The PDK used here is ASAP7 with modified .lib files: the timing, capacitance and power values were changed, while the .lef, .gds and wire RC files are unchanged. All results below are for the modified .lib, and differ from what the original PDK gives.

<file path="src/rtl/seq_ctrl_ws.sv">
// Eight-phase VeriRISC instruction sequencer with memory wait states, timeout,
// sticky halt/resume, single-step pausing and a saturating retired-instruction count.
package typedefs;
  typedef enum logic [2:0] {
    HLT = 3'd0,
    SKZ = 3'd1,
    ADD = 3'd2,
    AND = 3'd3,
    XOR = 3'd4,
    LDA = 3'd5,
    STO = 3'd6,
    JMP = 3'd7
  } opcodes_t;
endpackage

module seq_ctrl_ws
  import typedefs::*;
#(
  parameter bit          WAIT_EN      = 1'b1,
  parameter int unsigned WAIT_TIMEOUT = 15,
  parameter int unsigned CNT_WIDTH    = 16
) (
  input  logic                    clk,
  input  logic                    rst,
  input  typedefs::opcodes_t      opcode,
  input  logic                    zero,
  input  logic                    mem_ready,
  input  logic                    resume,
  input  logic                    step_mode,
  input  logic                    step,
  output logic                    mem_rd,
  output logic                    mem_wr,
  output logic                    load_ir,
  output logic                    load_ac,
  output logic                    load_pc,
  output logic                    inc_pc,
  output logic                    halt,
  output logic                    bus_err,
  output logic [3:0]              phase,
  output logic [CNT_WIDTH-1:0]    instr_count
);

  typedef enum logic [3:0] {
    INST_ADDR  = 4'd0,
    INST_FETCH = 4'd1,
    INST_LOAD  = 4'd2,
    IDLE       = 4'd3,
    OP_ADDR    = 4'd4,
    OP_FETCH   = 4'd5,
    ALU_OP     = 4'd6,
    STORE      = 4'd7,
    HALTED     = 4'd8,
    PAUSED     = 4'd9,
    ERROR      = 4'd10
  } state_t;

  localparam int unsigned WCW = (WAIT_TIMEOUT > 1) ? $clog2(WAIT_TIMEOUT + 1) : 1;

  state_t                 state_q, state_d;
  logic [WCW-1:0]         wait_cnt_q, wait_cnt_d;
  logic [CNT_WIDTH-1:0]   instr_count_q, instr_count_d;

  logic rdy, rd_op, wait_ph, timed_out, retire;

  always_comb begin
    rdy       = mem_ready || !WAIT_EN;
    rd_op     = opcode inside {ADD, AND, XOR, LDA};
    timed_out = (WAIT_TIMEOUT != 0) && (wait_cnt_q == WCW'(WAIT_TIMEOUT - 1));

    mem_rd   = 1'b0;
    mem_wr   = 1'b0;
    load_ir  = 1'b0;
    load_ac  = 1'b0;
    load_pc  = 1'b0;
    inc_pc   = 1'b0;
    halt     = 1'b0;
    bus_err  = 1'b0;
    wait_ph  = 1'b0;
    retire   = 1'b0;
    state_d  = state_q;

    case (state_q)
      INST_ADDR:  state_d = INST_FETCH;
      INST_FETCH: begin
        mem_rd  = 1'b1;
        state_d = INST_LOAD;
      end
      INST_LOAD: begin
        mem_rd  = 1'b1;
        load_ir = rdy;
        wait_ph = 1'b1;
        state_d = IDLE;
      end
      IDLE: begin
        mem_rd  = 1'b1;
        load_ir = 1'b1;
        state_d = OP_ADDR;
      end
      OP_ADDR: begin
        inc_pc = 1'b1;
        if (opcode == HLT) begin
          halt    = 1'b1;
          state_d = HALTED;
        end else begin
          state_d = OP_FETCH;
        end
      end
      OP_FETCH: begin
        mem_rd  = rd_op;
        state_d = ALU_OP;
      end
      ALU_OP: begin
        state_d = STORE;
        if (rd_op) begin
          mem_rd  = 1'b1;
          load_ac = rdy;
          wait_ph = 1'b1;
        end else if (opcode == SKZ && zero) begin
          inc_pc = 1'b1;
        end else if (opcode == JMP) begin
          load_pc = 1'b1;
        end
      end
      STORE: begin
        if (rd_op) begin
          mem_rd  = 1'b1;
          load_ac = 1'b1;
        end
        if (opcode == JMP) begin
          inc_pc  = 1'b1;
          load_pc = 1'b1;
        end
        if (opcode == STO) begin
          mem_wr  = 1'b1;
          wait_ph = 1'b1;
        end
        retire  = 1'b1;
        state_d = step_mode ? PAUSED : INST_ADDR;
      end
      HALTED: begin
        halt = 1'b1;
        if (resume) state_d = INST_ADDR;
      end
      PAUSED: begin
        if (step) state_d = INST_ADDR;
      end
      ERROR: begin
        halt    = 1'b1;
        bus_err = 1'b1;
      end
      default: state_d = INST_ADDR;
    endcase

    // A stall overrides whatever advance the state decode chose above.
    wait_cnt_d = '0;
    if (wait_ph && !rdy) begin
      retire = 1'b0;
      if (timed_out) begin
        state_d = ERROR;
      end else begin
        state_d    = state_q;
        wait_cnt_d = (&wait_cnt_q) ? wait_cnt_q : wait_cnt_q + 1'b1;
      end
    end

    instr_count_d = instr_count_q;
    if (retire && !(&instr_count_q)) instr_count_d = instr_count_q + 1'b1;
  end

  always_ff @(posedge clk) begin
    if (rst) begin
      state_q       <= INST_ADDR;
      wait_cnt_q    <= '0;
      instr_count_q <= '0;
    end else begin
      state_q       <= state_d;
      wait_cnt_q    <= wait_cnt_d;
      instr_count_q <= instr_count_d;
    end
  end

  assign phase       = state_q;
  assign instr_count = instr_count_q;

endmodule

</file>
<file path="config.mk">
export PLATFORM = asap7
export DESIGN_NAME = seq_ctrl_ws
export DESIGN_NICKNAME = d
export VERILOG_FILES = /design/src/rtl/seq_ctrl_ws.sv
export SDC_FILE = /design/constraint.sdc
export NUM_CORES = 1
export LEC_CHECK = 0
export BUFFER_PORTS_ARGS = -buffer_cell BUFx2_ASAP7_75t_R
export CORE_MARGIN = 1.2
export CORE_UTILIZATION = 30
export CORNER = TC
export DETAILED_ROUTE_END_ITERATION = 8
export GPL_TIMING_DRIVEN = 0
export RECOVER_POWER = 25
export SYNTH_ARGS = -nofsm -noshare
export SYNTH_HDL_FRONTEND = slang
export SYNTH_SLANG_ARGS = --single-unit
export TC_NLDM_LIB_FILES = /design/modified/asap7sc7p5t_AO_RVT_TT_nldm_211120.lib /design/modified/asap7sc7p5t_INVBUF_RVT_TT_nldm_220122.lib /design/modified/asap7sc7p5t_OA_RVT_TT_nldm_211120.lib /design/modified/asap7sc7p5t_SIMPLE_RVT_TT_nldm_211120.lib /design/modified/asap7sc7p5t_SEQ_RVT_TT_nldm_220123.lib
</file>
<file path="constraint.sdc">
# times in ps, capacitances in fF
create_clock -name clk -period 310 [get_ports clk]
set_input_delay 62 -clock clk [delete_from_list [all_inputs] [get_ports clk]]
set_output_delay 62 -clock clk [all_outputs]
set_load 1 [all_outputs]
</file>
<file path="asap7_excerpts/config.mk">
# Excerpt of asap7/config.mk
# The design's config.mk overrides what is set with ?=.
export DONT_USE_CELLS          = *x1p*_ASAP7* *xp*_ASAP7*
export DONT_USE_CELLS          += SDF* ICG*
export PLACE_DENSITY ?= 0.60
export MIN_ROUTING_LAYER       ?= M2
export MIN_CLK_ROUTING_LAYER   ?= M4
export MAX_ROUTING_LAYER       ?= M7
</file>
<file path="asap7_excerpts/tech.lef">
# Excerpt of asap7/lef/asap7_tech_1x_201209.lef
LAYER M2
  TYPE ROUTING ;
  DIRECTION HORIZONTAL ;
  WIDTH 0.018 ;
  PITCH 0.045 0.036 ;
END M2
LAYER M3
  TYPE ROUTING ;
  DIRECTION VERTICAL ;
  PITCH 0.036 ;
  WIDTH 0.018 ;
END M3
LAYER M4
  TYPE ROUTING ;
  DIRECTION HORIZONTAL ;
  PITCH 0.048 ;
  WIDTH 0.024 ;
END M4
LAYER M5
  TYPE ROUTING ;
  DIRECTION VERTICAL ;
  PITCH 0.048 ;
  WIDTH 0.024 ;
END M5
LAYER M6
  TYPE ROUTING ;
  DIRECTION HORIZONTAL ;
  PITCH 0.064 ;
  WIDTH 0.032 ;
END M6
LAYER M7
  TYPE ROUTING ;
  DIRECTION VERTICAL ;
  PITCH 0.064 ;
  WIDTH 0.032 ;
  TYPE ROUTING ;
  DIRECTION VERTICAL ;
END M7
# Excerpt of asap7/lef/asap7sc7p5t_28_R_1x_220121a.lef
SITE asap7sc7p5t
  CLASS CORE ;
  SIZE 0.054 BY 0.270 ;
END asap7sc7p5t
</file>
<file path="asap7_excerpts/setRC.tcl">
# Excerpt of asap7/setRC.tcl
# Resistance in kohm and capacitance in fF, per um of wire. Final timing uses extracted values instead.
set_layer_rc -layer M2 -resistance 4.62311E-02 -capacitance 1.84542E-01
set_layer_rc -layer M3 -resistance 3.63251E-02 -capacitance 1.53955E-01
set_layer_rc -layer M4 -resistance 2.03083E-02 -capacitance 1.89434E-01
set_layer_rc -layer M5 -resistance 1.93005E-02 -capacitance 1.71593E-01
set_layer_rc -layer M6 -resistance 1.18619E-02 -capacitance 1.76146E-01
set_layer_rc -layer M7 -resistance 1.25311E-02 -capacitance 1.47030E-01
set_wire_rc -signal -resistance 3.23151E-02 -capacitance 1.73323E-01
set_wire_rc -clock -resistance 5.13971E-02 -capacitance 1.44549E-01
</file>
<file path="asap7_excerpts/modified/cells.lib">
/* modified .lib (not the original values) */
/* Excerpt of the modified library that the flow read. It holds, for a selection of cell families,
   the type with the most total area after synthesis of the first run. Some cells of the worst setup
   path after synthesis of the first run are included. Delay tables are given for some arcs of that
   path, cut to the rows and columns near its slews and loads. Where several tables fit an arc's
   edges, the slowest sets its delay; tables that set no delay on this path are left out. The other
   tables are samples, cut to their first index points. All files have the units and conditions of
   the first. Other cells, attributes and tables are omitted. */
/* /design/modified/asap7sc7p5t_AO_RVT_TT_nldm_211120.lib (modified) */
library (asap7sc7p5t_AO_RVT_TT_nldm_211120) {
  delay_model : table_lookup;
  capacitive_load_unit (1,ff);
  leakage_power_unit : "1pW";
  time_unit : "1ps";
  voltage_unit : "1V";
  nom_voltage : 0.7;
  lu_table_template (delay_template_7x7_x1) {
    variable_1 : input_net_transition;
    variable_2 : total_output_net_capacitance;
  }
  power_lut_template (power_template_7x7_x1) {
    variable_1 : input_transition_time;
    variable_2 : total_output_net_capacitance;
  }
  cell (AO31x2_ASAP7_75t_R) {
    area : 0.23328;
    leakage_power () {
      value : 123.574;
    }
    pin (Y) {
      direction : output;
      function : "(A1 * A2 * A3) + (B)";
      internal_power () {
        related_pin : "B";
        when : "(!A1 * !A2 * !A3)";
        rise_power (power_template_7x7_x1) {
          index_1 ("5, 10");
          index_2 ("1.44, 2.88");
          values ( \
            "0.080085, 0.0847907", \
            "0.0750898, 0.0795026" \
          );
        }
      }
    }
    pin (A1) {
      direction : input;
      capacitance : 1.67242;
    }
    pin (A2) {
      direction : input;
      capacitance : 1.55672;
    }
    pin (A3) {
      direction : input;
      capacitance : 1.54118;
    }
    pin (B) {
      direction : input;
      capacitance : 1.37678;
    }
  }
  cell (AOI221x1_ASAP7_75t_R) {
    area : 0.20412;
    pin (Y) {
      direction : output;
      function : "(!A1 * !B1 * !C) + (!A1 * !B2 * !C) + (!A2 * !B1 * !C) + (!A2 * !B2 * !C)";
      timing () {
        related_pin : "B1";
        timing_sense : negative_unate;
        timing_type : combinational;
        when : "(A1 * !A2 * B2 * !C)";
        cell_rise (delay_template_7x7_x1) {
          index_1 ("20, 40, 80");
          index_2 ("0.72, 1.44");
          values ( \
            "12.8418, 16.1304", \
            "15.4546, 19.4494", \
            "19.1643, 24.1816" \
          );
        }
      }
    }
    pin (A1) {
      direction : input;
      capacitance : 1.33224;
    }
    pin (A2) {
      direction : input;
      capacitance : 1.26155;
    }
    pin (B1) {
      direction : input;
      capacitance : 1.33176;
    }
    pin (B2) {
      direction : input;
      capacitance : 1.27007;
    }
    pin (C) {
      direction : input;
      capacitance : 1.31257;
    }
  }
}
/* /design/modified/asap7sc7p5t_INVBUF_RVT_TT_nldm_220122.lib (modified) */
library (asap7sc7p5t_INVBUF_RVT_TT_nldm_211120) {
  lu_table_template (delay_template_7x7_x1) {
    variable_1 : input_net_transition;
    variable_2 : total_output_net_capacitance;
  }
  cell (BUFx2_ASAP7_75t_R) {
    area : 0.0729;
    leakage_power () {
      value : 136.426;
    }
    pin (Y) {
      direction : output;
      function : "A";
    }
    pin (A) {
      direction : input;
      capacitance : 0.539622;
    }
  }
  cell (BUFx3_ASAP7_75t_R) {
    area : 0.08748;
    pin (Y) {
      direction : output;
      function : "A";
      timing () {
        related_pin : "A";
        timing_sense : positive_unate;
        timing_type : combinational;
        cell_fall (delay_template_7x7_x1) {
          index_1 ("5, 10, 20");
          index_2 ("1.44, 2.88, 5.76");
          values ( \
            "13.9772, 15.848, 19.0053", \
            "15.3996, 17.2758, 20.4318", \
            "18.4989, 20.3586, 23.4972" \
          );
        }
      }
    }
    pin (A) {
      direction : input;
      capacitance : 0.635886;
    }
  }
  cell (INVx1_ASAP7_75t_R) {
    area : 0.04374;
    leakage_power () {
      value : 43.485;
    }
    pin (Y) {
      direction : output;
      function : "!A";
      timing () {
        related_pin : "A";
        timing_sense : negative_unate;
        timing_type : combinational;
        cell_rise (delay_template_7x7_x1) {
          index_1 ("5, 10, 20");
          index_2 ("0.72, 1.44");
          values ( \
            "7.04529, 10.0381", \
            "8.87335, 11.8482", \
            "11.8251, 15.574" \
          );
        }
      }
    }
    pin (A) {
      direction : input;
      capacitance : 0.805906;
    }
  }
}
/* /design/modified/asap7sc7p5t_OA_RVT_TT_nldm_211120.lib (modified) */
library (asap7sc7p5t_OA_RVT_TT_nldm_211120) {
  lu_table_template (delay_template_7x7_x1) {
    variable_1 : input_net_transition;
    variable_2 : total_output_net_capacitance;
  }
  cell (OA21x2_ASAP7_75t_R) {
    area : 0.10206;
    leakage_power () {
      value : 193.826;
    }
    pin (Y) {
      direction : output;
      function : "(A1 * B) + (A2 * B)";
      timing () {
        related_pin : "A1";
        timing_sense : positive_unate;
        timing_type : combinational;
        cell_rise (delay_template_7x7_x1) {
          index_1 ("5, 10, 20");
          index_2 ("1.44, 2.88");
          values ( \
            "13.252, 15.569", \
            "14.2075, 16.5229", \
            "16.2873, 18.5675" \
          );
        }
      }
    }
    pin (A1) {
      direction : input;
      capacitance : 0.793198;
    }
    pin (A2) {
      direction : input;
      capacitance : 0.836394;
    }
    pin (B) {
      direction : input;
      capacitance : 0.818895;
    }
  }
}
/* /design/modified/asap7sc7p5t_SIMPLE_RVT_TT_nldm_211120.lib (modified) */
library (asap7sc7p5t_SIMPLE_RVT_TT_nldm_211120) {
  lu_table_template (delay_template_7x7_x1) {
    variable_1 : input_net_transition;
    variable_2 : total_output_net_capacitance;
  }
  power_lut_template (power_template_7x7_x1) {
    variable_1 : input_transition_time;
    variable_2 : total_output_net_capacitance;
  }
  cell (AND3x1_ASAP7_75t_R) {
    area : 0.08748;
    leakage_power () {
      value : 82.6232;
    }
    pin (Y) {
      direction : output;
      function : "(A * B * C)";
      timing () {
        related_pin : "A";
        timing_sense : positive_unate;
        timing_type : combinational;
        cell_rise (delay_template_7x7_x1) {
          index_1 ("5, 10");
          index_2 ("0.72, 1.44, 2.88");
          values ( \
            "12.7039, 14.8976, 18.6494", \
            "13.4554, 15.6766, 19.3853" \
          );
        }
      }
      internal_power () {
        related_pin : "C";
        rise_power (power_template_7x7_x1) {
          index_1 ("5, 10");
          index_2 ("0.72, 1.44, 2.88");
          values ( \
            "0.0557669, 0.0581995, 0.0608142", \
            "0.053933, 0.0562542, 0.0588845" \
          );
        }
      }
    }
    pin (A) {
      direction : input;
      capacitance : 0.837452;
    }
    pin (B) {
      direction : input;
      capacitance : 0.785281;
    }
    pin (C) {
      direction : input;
      capacitance : 0.784252;
    }
  }
  cell (NAND3x1_ASAP7_75t_R) {
    area : 0.16038;
    leakage_power () {
      value : 121.665;
    }
    pin (Y) {
      direction : output;
      function : "(!A) + (!B) + (!C)";
      timing () {
        related_pin : "A";
        timing_sense : negative_unate;
        timing_type : combinational;
        cell_rise (delay_template_7x7_x1) {
          index_1 ("5, 10, 20");
          index_2 ("0.72, 1.44, 2.88");
          values ( \
            "9.91405, 13.1702, 19.2425", \
            "11.5855, 14.8603, 20.9491", \
            "15.0076, 18.4025, 24.4022" \
          );
        }
      }
    }
    pin (A) {
      direction : input;
      capacitance : 1.86276;
    }
    pin (B) {
      direction : input;
      capacitance : 1.81488;
    }
    pin (C) {
      direction : input;
      capacitance : 1.73952;
    }
  }
  cell (NOR2x1_ASAP7_75t_R) {
    area : 0.08748;
    leakage_power () {
      value : 57.444;
    }
    pin (Y) {
      direction : output;
      function : "(!A * !B)";
      timing () {
        related_pin : "A";
        timing_sense : negative_unate;
        timing_type : combinational;
        cell_rise (delay_template_7x7_x1) {
          index_1 ("5, 10, 20");
          index_2 ("0.72, 1.44");
          values ( \
            "9.4011, 12.243", \
            "10.9242, 13.7885", \
            "13.3423, 16.5296" \
          );
        }
      }
    }
    pin (A) {
      direction : input;
      capacitance : 1.37186;
    }
    pin (B) {
      direction : input;
      capacitance : 1.39354;
    }
  }
  cell (OR3x1_ASAP7_75t_R) {
    area : 0.08748;
    pin (Y) {
      direction : output;
      function : "(A) + (B) + (C)";
      timing () {
        related_pin : "B";
        timing_sense : positive_unate;
        timing_type : combinational;
        cell_fall (delay_template_7x7_x1) {
          index_1 ("10, 20, 40");
          index_2 ("0.72, 1.44, 2.88");
          values ( \
            "26.285, 29.5837, 35.0465", \
            "28.4888, 31.7889, 37.2486", \
            "32.6107, 35.951, 41.4555" \
          );
        }
      }
    }
    pin (A) {
      direction : input;
      capacitance : 0.603339;
    }
    pin (B) {
      direction : input;
      capacitance : 0.564123;
    }
    pin (C) {
      direction : input;
      capacitance : 0.564415;
    }
  }
  cell (OR4x1_ASAP7_75t_R) {
    area : 0.10206;
    leakage_power () {
      value : 86.1621;
    }
    pin (Y) {
      direction : output;
      function : "(A) + (B) + (C) + (D)";
    }
    pin (A) {
      direction : input;
      capacitance : 0.608098;
    }
    pin (B) {
      direction : input;
      capacitance : 0.562892;
    }
    pin (C) {
      direction : input;
      capacitance : 0.558733;
    }
    pin (D) {
      direction : input;
      capacitance : 0.578577;
    }
  }
  cell (XNOR2x2_ASAP7_75t_R) {
    area : 0.16038;
    leakage_power () {
      value : 184.499;
    }
    pin (Y) {
      direction : output;
      function : "(A * B) + (!A * !B)";
      timing () {
        related_pin : "A";
        timing_sense : positive_unate;
        timing_type : combinational;
        when : "B";
        cell_rise (delay_template_7x7_x1) {
          index_1 ("5, 10, 20");
          index_2 ("1.44, 2.88, 5.76");
          values ( \
            "13.8533, 16.1913, 20.2063", \
            "14.5838, 16.9214, 20.9372", \
            "16.006, 18.3359, 22.3367" \
          );
        }
      }
    }
    pin (A) {
      direction : input;
      capacitance : 1.26445;
    }
    pin (B) {
      direction : input;
      capacitance : 1.22245;
    }
  }
}
/* /design/modified/asap7sc7p5t_SEQ_RVT_TT_nldm_220123.lib (modified) */
library (asap7sc7p5t_SEQ_RVT_TT_nldm_220123) {
  lu_table_template (delay_template_7x7) {
    variable_1 : input_net_transition;
    variable_2 : total_output_net_capacitance;
  }
  power_lut_template (passive_power_template_7x1) {
    variable_1 : input_transition_time;
  }
  cell (DFFHQNx1_ASAP7_75t_R) {
    area : 0.2916;
    leakage_power () {
      value : 149.329;
    }
    pin (QN) {
      direction : output;
      function : "IQN";
      timing () {
        related_pin : "CLK";
        timing_sense : non_unate;
        timing_type : rising_edge;
        cell_fall (delay_template_7x7) {
          index_1 ("5, 10, 20");
          index_2 ("2.88, 5.76");
          values ( \
            "47.1559, 57.097", \
            "48.5465, 58.4878", \
            "51.1634, 61.1073" \
          );
        }
      }
    }
    pin (CLK) {
      direction : input;
      capacitance : 0.474736;
      internal_power () {
        when : "(!D * !QN)";
        fall_power (passive_power_template_7x1) {
          index_1 ("5, 10, 20");
          values ( \
            "0.545145, 0.541885, 0.536281" \
          );
        }
      }
    }
    pin (D) {
      direction : input;
      capacitance : 0.558822;
    }
    ff (IQN,IQNN) {
      clocked_on : "CLK";
      next_state : "!D";
    }
  }
}
</file>
# results with the modified .lib
After elaboration in Yosys (flattened, before gate mapping) --
Cells that the tools add are included. W data, S select, Z words.
Word-level totals: flip-flop bits (word level) 24, input port bits 10, word-level logic and storage cells 70
Cells by class: $add $sub $neg 2, equality and inequality tests 22, muxes and demuxes 27, bitwise logic cells 1, reductions and logical operators 15
Operator list (count):
- $pmux W4 S11 | 1
- $mux W4 | 6
- $add A16 B1 Y16 const B | 1
- $eq A4 B3 Y1 const B | 4
- $eq A4 B4 Y1 const B | 4
- $reduce_and A16 Y1 | 1
- $mux W1 | 13
- $eq A3 B3 Y1 const B | 4
- $pmux W1 S3 | 3
- $eq A4 B2 Y1 const B | 2
- $pmux W1 S2 | 4
- $reduce_and A4 Y1 | 2
- $eq A3 B2 Y1 const B | 2
- $ne A3 B3 Y1 const B | 2
- $reduce_or A3 Y1 | 2
- $add A4 B1 Y4 const B | 1
- $eq A4 B1 Y1 const B | 1
- $logic_not A4 Y1 | 1
- $ne A2 B2 Y1 const B | 2
- $reduce_bool A4 Y1 | 1
- $reduce_or A2 Y1 | 2
- $eq A3 B1 Y1 const B | 1
- $logic_and A1 B1 Y1 | 3
- $logic_not A3 Y1 | 1
- other kinds (2) | 3

Longest topological paths before layout --
Gate-level depths: netlist of the first run.
depth in word-level cells 7, mapped depth 7, gate-level depth less buffers 5

Worst setup path after synthesis of the first run --
Ideal clock, no wire load.
path kind register -> register, from reg instr_count_q[3], in the netlist instr_count[3], to reg instr_count_q[11], in the netlist instr_count[11], library setup time 17.2 ps, data arrival time 228.1 ps, required time 292.8 ps, path slack 64.7 ps, cell stages (with the launch flop) 7, path buffers 1, clock period less this slack 245.3 ps, cells stage by stage DFFHQNx1 OR5x1 BUFx3 OR3x1 OR3x1 OR4x1 AOI221x1
On the way: cells in the longest elaborated chain, start to end 3, elaborated cells on any way between the ends 4, classes of those cells 1 x add/sub; 3 x reduce/logical
RTL lines:
- from (decl) | RTL line 61 | logic [CNT_WIDTH-1:0] instr_count_q, instr_count_d;
- from (signal assigned) | RTL line 178 | instr_count_q <= instr_count_d;
- branches (longest 3 deep; another with $add A16 B1 Y16)
Several ways; the timed one is not identified. A chain may end at the register's enable or synchronous reset.

Worst setup path after layout of the first run --
from reg state_q[2], in the netlist phase[2], to out inc_pc
On the way: cells in the longest elaborated chain, start to end 2, elaborated cells on any way between the ends 4, classes of those cells 3 x eq/ne; 1 x mux
RTL lines:
- from (decl) | RTL line 59 | state_t state_q, state_d;
- from (signal assigned) | RTL line 176 | state_q <= state_d;
- $eq A4 B3 Y1 | RTL line 82 | case (state_q)
- $pmux W1 S3 (*) | RTL line 82
- to (decl) | RTL line 36 | output logic inc_pc,
Mark *: on every way between the ends. The rest lies on a longest branch, timed or not.

The excerpt's cells in the synthesized netlist of the first run --
Instances and area:
- DFFHQNx1 | count 24, area 6.998 um^2
- AND3x1 | count 16, area 1.400 um^2
- AO31x2 | count 5, area 1.166 um^2
- INVx1 | count 26, area 1.137 um^2
- OR4x1 | count 10, area 1.021 um^2
- NOR2x1 | count 11, area 0.962 um^2
- OR3x1 | count 11, area 0.962 um^2
- OA21x2 | count 6, area 0.612 um^2
- BUFx2 | count 7, area 0.510 um^2
- NAND3x1 | count 3, area 0.481 um^2
- XNOR2x2 | count 2, area 0.321 um^2
- BUFx3 | count 3, area 0.262 um^2
- AOI221x1 | count 1, area 0.204 um^2
- types not in the excerpt (23) | count 61, area 6.955 um^2
- total | count 186, area 22.993 um^2

Cell delays on the worst setup path before layout of the first run --
Ideal clock, no wire load.
Start of the path: path kind register -> register, launch clock arrival 0.0 ps
Arcs:
- DFFHQNx1 | timing arc CLK to QN, edges rise to fall, input transition 0.0 ps, fanout 4, output load 3.67 fF, arc delay 48.5 ps, output arrival 48.5 ps
- OR5x1 | timing arc D to Y, edges fall to fall, input transition 32.0 ps, fanout 1, output load 0.64 fF, arc delay 45.5 ps, output arrival 94.0 ps
- BUFx3 | timing arc A to Y, edges fall to fall, input transition 14.3 ps, fanout 6, output load 5.25 fF, arc delay 21.2 ps, output arrival 115.2 ps
- OR3x1 | timing arc B to Y, edges fall to fall, input transition 13.8 ps, fanout 2, output load 1.17 fF, arc delay 29.2 ps, output arrival 144.4 ps
- OR3x1 | timing arc C to Y, edges fall to fall, input transition 14.1 ps, fanout 2, output load 1.14 fF, arc delay 29.5 ps, output arrival 173.8 ps
- OR4x1 | timing arc D to Y, edges fall to fall, input transition 14.1 ps, fanout 2, output load 2.10 fF, arc delay 41.9 ps, output arrival 215.8 ps
- AOI221x1 | timing arc B1 to Y, edges fall to rise, input transition 21.7 ps, fanout 1, output load 0.56 fF, arc delay 12.3 ps, output arrival 228.1 ps
End of the path: data arrival time 228.1 ps, required time 292.8 ps, path slack 64.7 ps

# results with the modified .lib
==> results of run 1 <==
-- worst register-to-register path: cells and delay by family, from the launching register on --
family	cells	stage delay, ps
buf+inv	1	22
simple gates	4	141
compound gates	1	27
flops	1	62
-- where the power goes --
group	switching (mW)	internal, mW
clock	0.0289	0.0107
sequential	0.00722	0.0975
combinational	0.0809	0.0355
-- worst max-delay path by stage --
| stage | cells after the start | slack, ps | start | end |
|---|---|---|---|---|
| final | 6 | 16 | phase[2] | inc_pc |
| after global routing | 6 | 10 | phase[2] | inc_pc |
| after CTS | 6 | 17 | phase[2] | inc_pc |
| after detailed placement | 8 | 35 | opcode[2] | phase[2] |
| after global placement | 8 | 35 | opcode[2] | phase[2] |
| after floorplan | 6 | 65 | instr_count[3] | instr_count[11] |
-- state kept, by name, summed over array words and instances (netlist names) --
signal / count
phase: 4
wait_cnt_q: 4
instr_count: 16
-- layout make-up --
class / count / area (sq um) / area share
Sequential cell: 24 / 7.00 / 0.251
Timing Repair Buffer: 37 / 2.70 / 0.0969
Clock buffer: 4 / 0.335 / 0.0120
Tap cell: 62 / 1.81 / 0.0650
Buffer: 11 / 0.919 / 0.0330
Inverter: 28 / 1.25 / 0.0450
Multi-Input combinational cell: 123 / 13.8 / 0.497
-- routing by layer --
layer  wire length [microns]  GRT usage
M2                       223      0.115
M3                       216     0.0874
M4                        51     0.0231
M5                         8     0.0124
M6                         0          0
M7                         0          0
-- logic make-up (layout without fill, tap and decap cells) --
logic type             after synthesis  in the layout
AND/OR/NAND/NOR                     79             79
AO/OA/AOI/OAI                       41             41
buffers and inverters               39             80
flip-flops                          24             24
XOR/XNOR                             3              3
-- placed cells by master (no fill, tap or decap), drive strengths merged, types with 2 or more instances in the layout --
master / instances
XNOR2: 2
BUF: 52
NAND3: 3
AOI22: 2
AND3: 16
AO31: 5
OR2: 4
NAND2: 2
NOR2: 11
OA211: 3
AND4: 8
AO21: 8
OR5: 2
INV: 28
AO221: 2
AND5: 6
OAI21: 4
AND2: 4
OR4: 10
DFFHQN: 24
OA21: 6
OR3: 12
AOI21: 6
-- stage by stage --
stage | util | instances
after floorplan | - | 186
after global placement | 0.378 | 285
after detailed placement | 0.378 | 285
after CTS | 0.382 | 289
after global routing | 0.382 | 289
final | 0.382 | 289
==> flow_summary.ini, run 1 <==
[grt]
grt_overflow = 0
grt_usage = 0.0487
grt_pass1_wl_microns = 796
grt_pass1_vias = 1699
grt_max_degree = 14

[routing]
vias_per_cell = 6.45
first_iter_violations = 55
ant_nets = 0
vias = 1863
dr.pass1.iters = 4
route.detailed.drc = 0
wl_per_cell_microns = 1.73
wl_microns = 500

[synthesis]
synth_cells = 186
ys_types = 36
ys_seq_elements = 24
yosysWarnings = 1
synth_top_area_share = 0.304
synth_area_leaders = DFFHQNx1 30%, AND3x1 6.1%, AO31x2 5.1%, INVx1 4.9%, OR4x1 4.4%
synth_nets = 196
ys.flop_type = DFFHQNx1
async_flop_share = 0
yosys.area.top_type = DFFHQNx1
yosys.area_share.xor_xnor = 0.0209
synthSimpleGateAreaFrac = 0.343
synth_comb_area_leader = simple AND/OR/NAND/NOR gates
synthTopCellsByCount = 26 x INVx1, 24 x DFFHQNx1, 16 x AND3x1
synth.most_common_cell = INVx1
syn_area_sq_um = 23.0
yosysSeqAreaShare = 0.304
syn_avg_cell_area_sq_um = 0.124
synthAdderAreaFrac = 0
synth_compound_area_frac = 0.237

[power_and_ir_drop]
worst_ir_drop_vdd_uv = 2330
power_mw = 0.261
powerDensity_nw_per_um2 = 9370
p_leak_nw = 20.8

[worst_hold_path]
hold_depth = 1
hold-path-endpoint = instr_count[4]
worstHoldStart = instr_count[4]
holdCritPathClass = flip-flop to flip-flop

[clock_tree]
clk_latency_ps = 43
numCtsBuffers = 3
postCtsHoldBufs = 0
ctsResizeCount = 0
cts_sinks = 24
clk_pin_slew_ps = 37
cts_root_buffer = BUFx2
htreeDepth = 1
cts_buffer_depth = 2
cts_setup_buffers = 0
cts_tree = built

[critical_path]
path_class = flip-flop to output port
max_stage_delay_ps = 65
r2r-start = instr_count[2]
required_ps = 248
critPathSlowestCell = DFFHQNx1
cp-start-kind = flip-flop
rr_endpoint = instr_count[7]
r2r.worst_path.cells = 6
crit_path_end_kind = output port
critPathBufInv = 2
critPathArrivalTime_ps = 232
regToRegSetupSlack_ps = 50
crit_family = flip-flops
crit_path_max_fanout = 8
crit_chain = INVx2, AND3x1, AND4x1, AO21x1, AO32x1, BUFx2

[sta]
finalHoldViolCount = 0
setup_ws_ps = 16.4
fin_crit_ps = 294
fin_crit_sh = 0.947
hold_slack_ps = 44.9
rsz0062_at_grt = false
maxSlewViolCount = 0
fmax_mhz = 3410
tns_ps = 0
finalSetupViolCount = 0
tightest_slew_ps = 75.8
finClkSkew_ps = 4.76
slew_headroom = 0.763

[flow_run]
maxCapViolCount = 0

[cells_and_area]
drive_gt1_frac = 0.366
area_delta_synth_final_pct = 21.1
layout.nets = 238
fillCellCount = 375
diodes = 0
design_area_sq_um = 27.8

[placed_design]
port_buffers = 37
dp_hpwl_microns = 385
dp_worst_setup_slack_ps = 35.1
gp_congestion = 0.547
placed_area_sq_um = 27.5

[floorplanning]
rows = 31
core-area_sq_um = 72.8
die_h_microns = 11.2
io_pins = 38
start_util = 0.316
die_width_microns = 11.2
fp.dieArea_sq_um = 124

[run_status]
status = complete, no violations
No activity file was read; power rests on OpenSTA's default activity.
==> run 2, diff against run 1 <==
--- a/config.mk
+++ b/config.mk
@@ -6,12 +6,12 @@
 export NUM_CORES = 1
 export LEC_CHECK = 0
 export BUFFER_PORTS_ARGS = -buffer_cell BUFx2_ASAP7_75t_R
-export CORE_MARGIN = 1.2
 export CORE_UTILIZATION = 30
 export CORNER = TC
 export DETAILED_ROUTE_END_ITERATION = 8
 export GPL_TIMING_DRIVEN = 0
 export RECOVER_POWER = 25
+export SETUP_SLACK_MARGIN = 2.0
 export SYNTH_ARGS = -nofsm -noshare
 export SYNTH_HDL_FRONTEND = slang
 export SYNTH_SLANG_ARGS = --single-unit
==> constraint.sdc (replaced) <==
# times in ps, capacitances in fF
create_clock -name clk -period 260 [get_ports clk]
set_input_delay 52 -clock clk [delete_from_list [all_inputs] [get_ports clk]]
set_output_delay 52 -clock clk [all_outputs]
set_load 1 [all_outputs]
# results with the modified .lib
==> flow_summary.ini, run 2 (synthesized netlist as in run 1, its figures left out) <==
[routing]
wl_microns = 532
route.detailed.drc = 0
ant_nets = 0
wl_per_cell_microns = 1.71
first_iter_violations = 28
vias_per_cell = 6.30
dr.pass1.iters = 2
vias = 1966

[grt]
grt_max_degree = 13
grt_pass1_vias = 1800
grt_pass1_wl_microns = 817
grt_usage = 0.0550
grt_overflow = 0

[placed_design]
gp_congestion = 0.541
placed_area_sq_um = 27.6
port_buffers = 37
dp_hpwl_microns = 385

[clock_tree]
cts_root_buffer = BUFx2
cts_buffer_depth = 2
postCtsHoldBufs = 0
clk_latency_ps = 41
htreeDepth = 1
clk_pin_slew_ps = 33
numCtsBuffers = 3
cts_tree = built
cts_sinks = 24

[cells_and_area]
diodes = 0
area_delta_synth_final_pct = 32.5
multiInputGateArea_sq_um = 14.1
layout_common_cells = 45 x BUFx2, 26 x INVx1, 21 x BUFx3, 21 x DFFHQNx1, 14 x AND3x1
final_core_util = 0.406
drive_gt1_frac = 0.444
seq_area_sq_um = 7.04
design_area_sq_um = 30.5
fillCellCount = 387
layout.nets = 260
largest_reg_flops = 16
layout_commonest_cell = BUFx2

[sta]
fin_crit_ps = 254
tightest_slew_ps = 78.0
finClkSkew_ps = 3.87
rsz0062_at_grt = true
slew_headroom = 0.756
finalHoldViolCount = 0
maxSlewViolCount = 0
fmax_mhz = 3940
finalSetupViolCount = 0
fin_crit_sh = 0.976

[worst_hold_path]
holdCritPathClass = input port to flip-flop

[power_and_ir_drop]
worst_ir_drop_vdd_uv = 2790
powerDensity_nw_per_um2 = 11200
pwr-share-comb = 0.509
swShare = 0.446
sequentialPowerShare = 0.374
p_leak_nw = 26.5
p_clk_frac = 0.117
p_sw_mw = 0.153
intPower_mw = 0.189

[floorplanning]
die_width_microns = 10.8
start_util = 0.306
core-area_sq_um = 75.1
die_h_microns = 10.8
fp.dieArea_sq_um = 116
rows = 32
io_pins = 38

[run_status]
status = complete, no violations

[critical_path]
critPathArrivalTime_ps = 202
crit_path_max_fanout = 6
path_class = flip-flop to output port
crit_path_end_kind = output port
cp-start-kind = flip-flop
required_ps = 208

[flow_run]
maxCapViolCount = 0
==> run 2: cell types whose count changed in the layout (fill, tap and decap cells not counted), sizes merged <==
cell and change:
BUF +21
==> run 2: cell type report <==
class	instances	share of cell area
buffer	10	0.0349
clock buffer	3	0.00718
inverter	28	0.0431
multi-input combinational	123	0.463
sequential	24	0.231
tap	64	0.0612
timing repair buffer	60	0.159
==> run 2: worst max-delay path, stage by stage, from the launching register on <==
cell and delay (ps):
DFFHQNx1 55, BUFx6f 23, BUFx6f 15, INVx1 18, AND3x1 21, AO21x1 13
BUFx2 15
==> run 2: final timing paths <==
path / start / to / slack (ps) / cells after the start
max: phase[3] / halt / 6 / 6
min: rst / phase[1] / 43 / 3
max reg2reg: phase[3] / instr_count[11] / 8 / 8
min reg2reg: instr_count[15] / instr_count[15] / 47 / 1
==> run 2: routing by layer <==
metal,wire length (microns),GRT usage
M2,216,0.127
M6,0,0
M4,56,0.0212
M3,251,0.107
M5,9,0.0123
M7,0,0
==> run 2: what timing repair did <==
item,CTS,global route
endpoints found under the hold margin,0,0
cloned,0,0
setup endpoints to repair,1,9
pin swaps,0,3
setup buffers,4,19
resized for setup,14,9
==> run 2: power groups by stage <==
stage,combinational (mW),clock [mW],sequential (mW)
after floorplan,0.111,0,0.129
after global placement,0.140,0,0.130
after detailed placement,0.139,0,0.129
after CTS,0.154,0.0413,0.127
after global routing,0.180,0.0452,0.128
final,0.174,0.0401,0.128
==> run 2: through the flow <==
step	TNS (ps)	power, mW	worst slack (ps)	hold slack [ps]	cells
5_1_grt	-2.52	0.354	-1.02	40.0	312
4_1_cts	0	0.321	0.244	41.8	293
2_1_floorplan	0	0.239	14.7	44.9	186
3_5_place_dp	-8.97	0.268	-4.98	47.2	287
3_3_place_gp	-9.36	0.269	-5.35	47.3	287
6_report	0	0.342	6.23	43.3	312
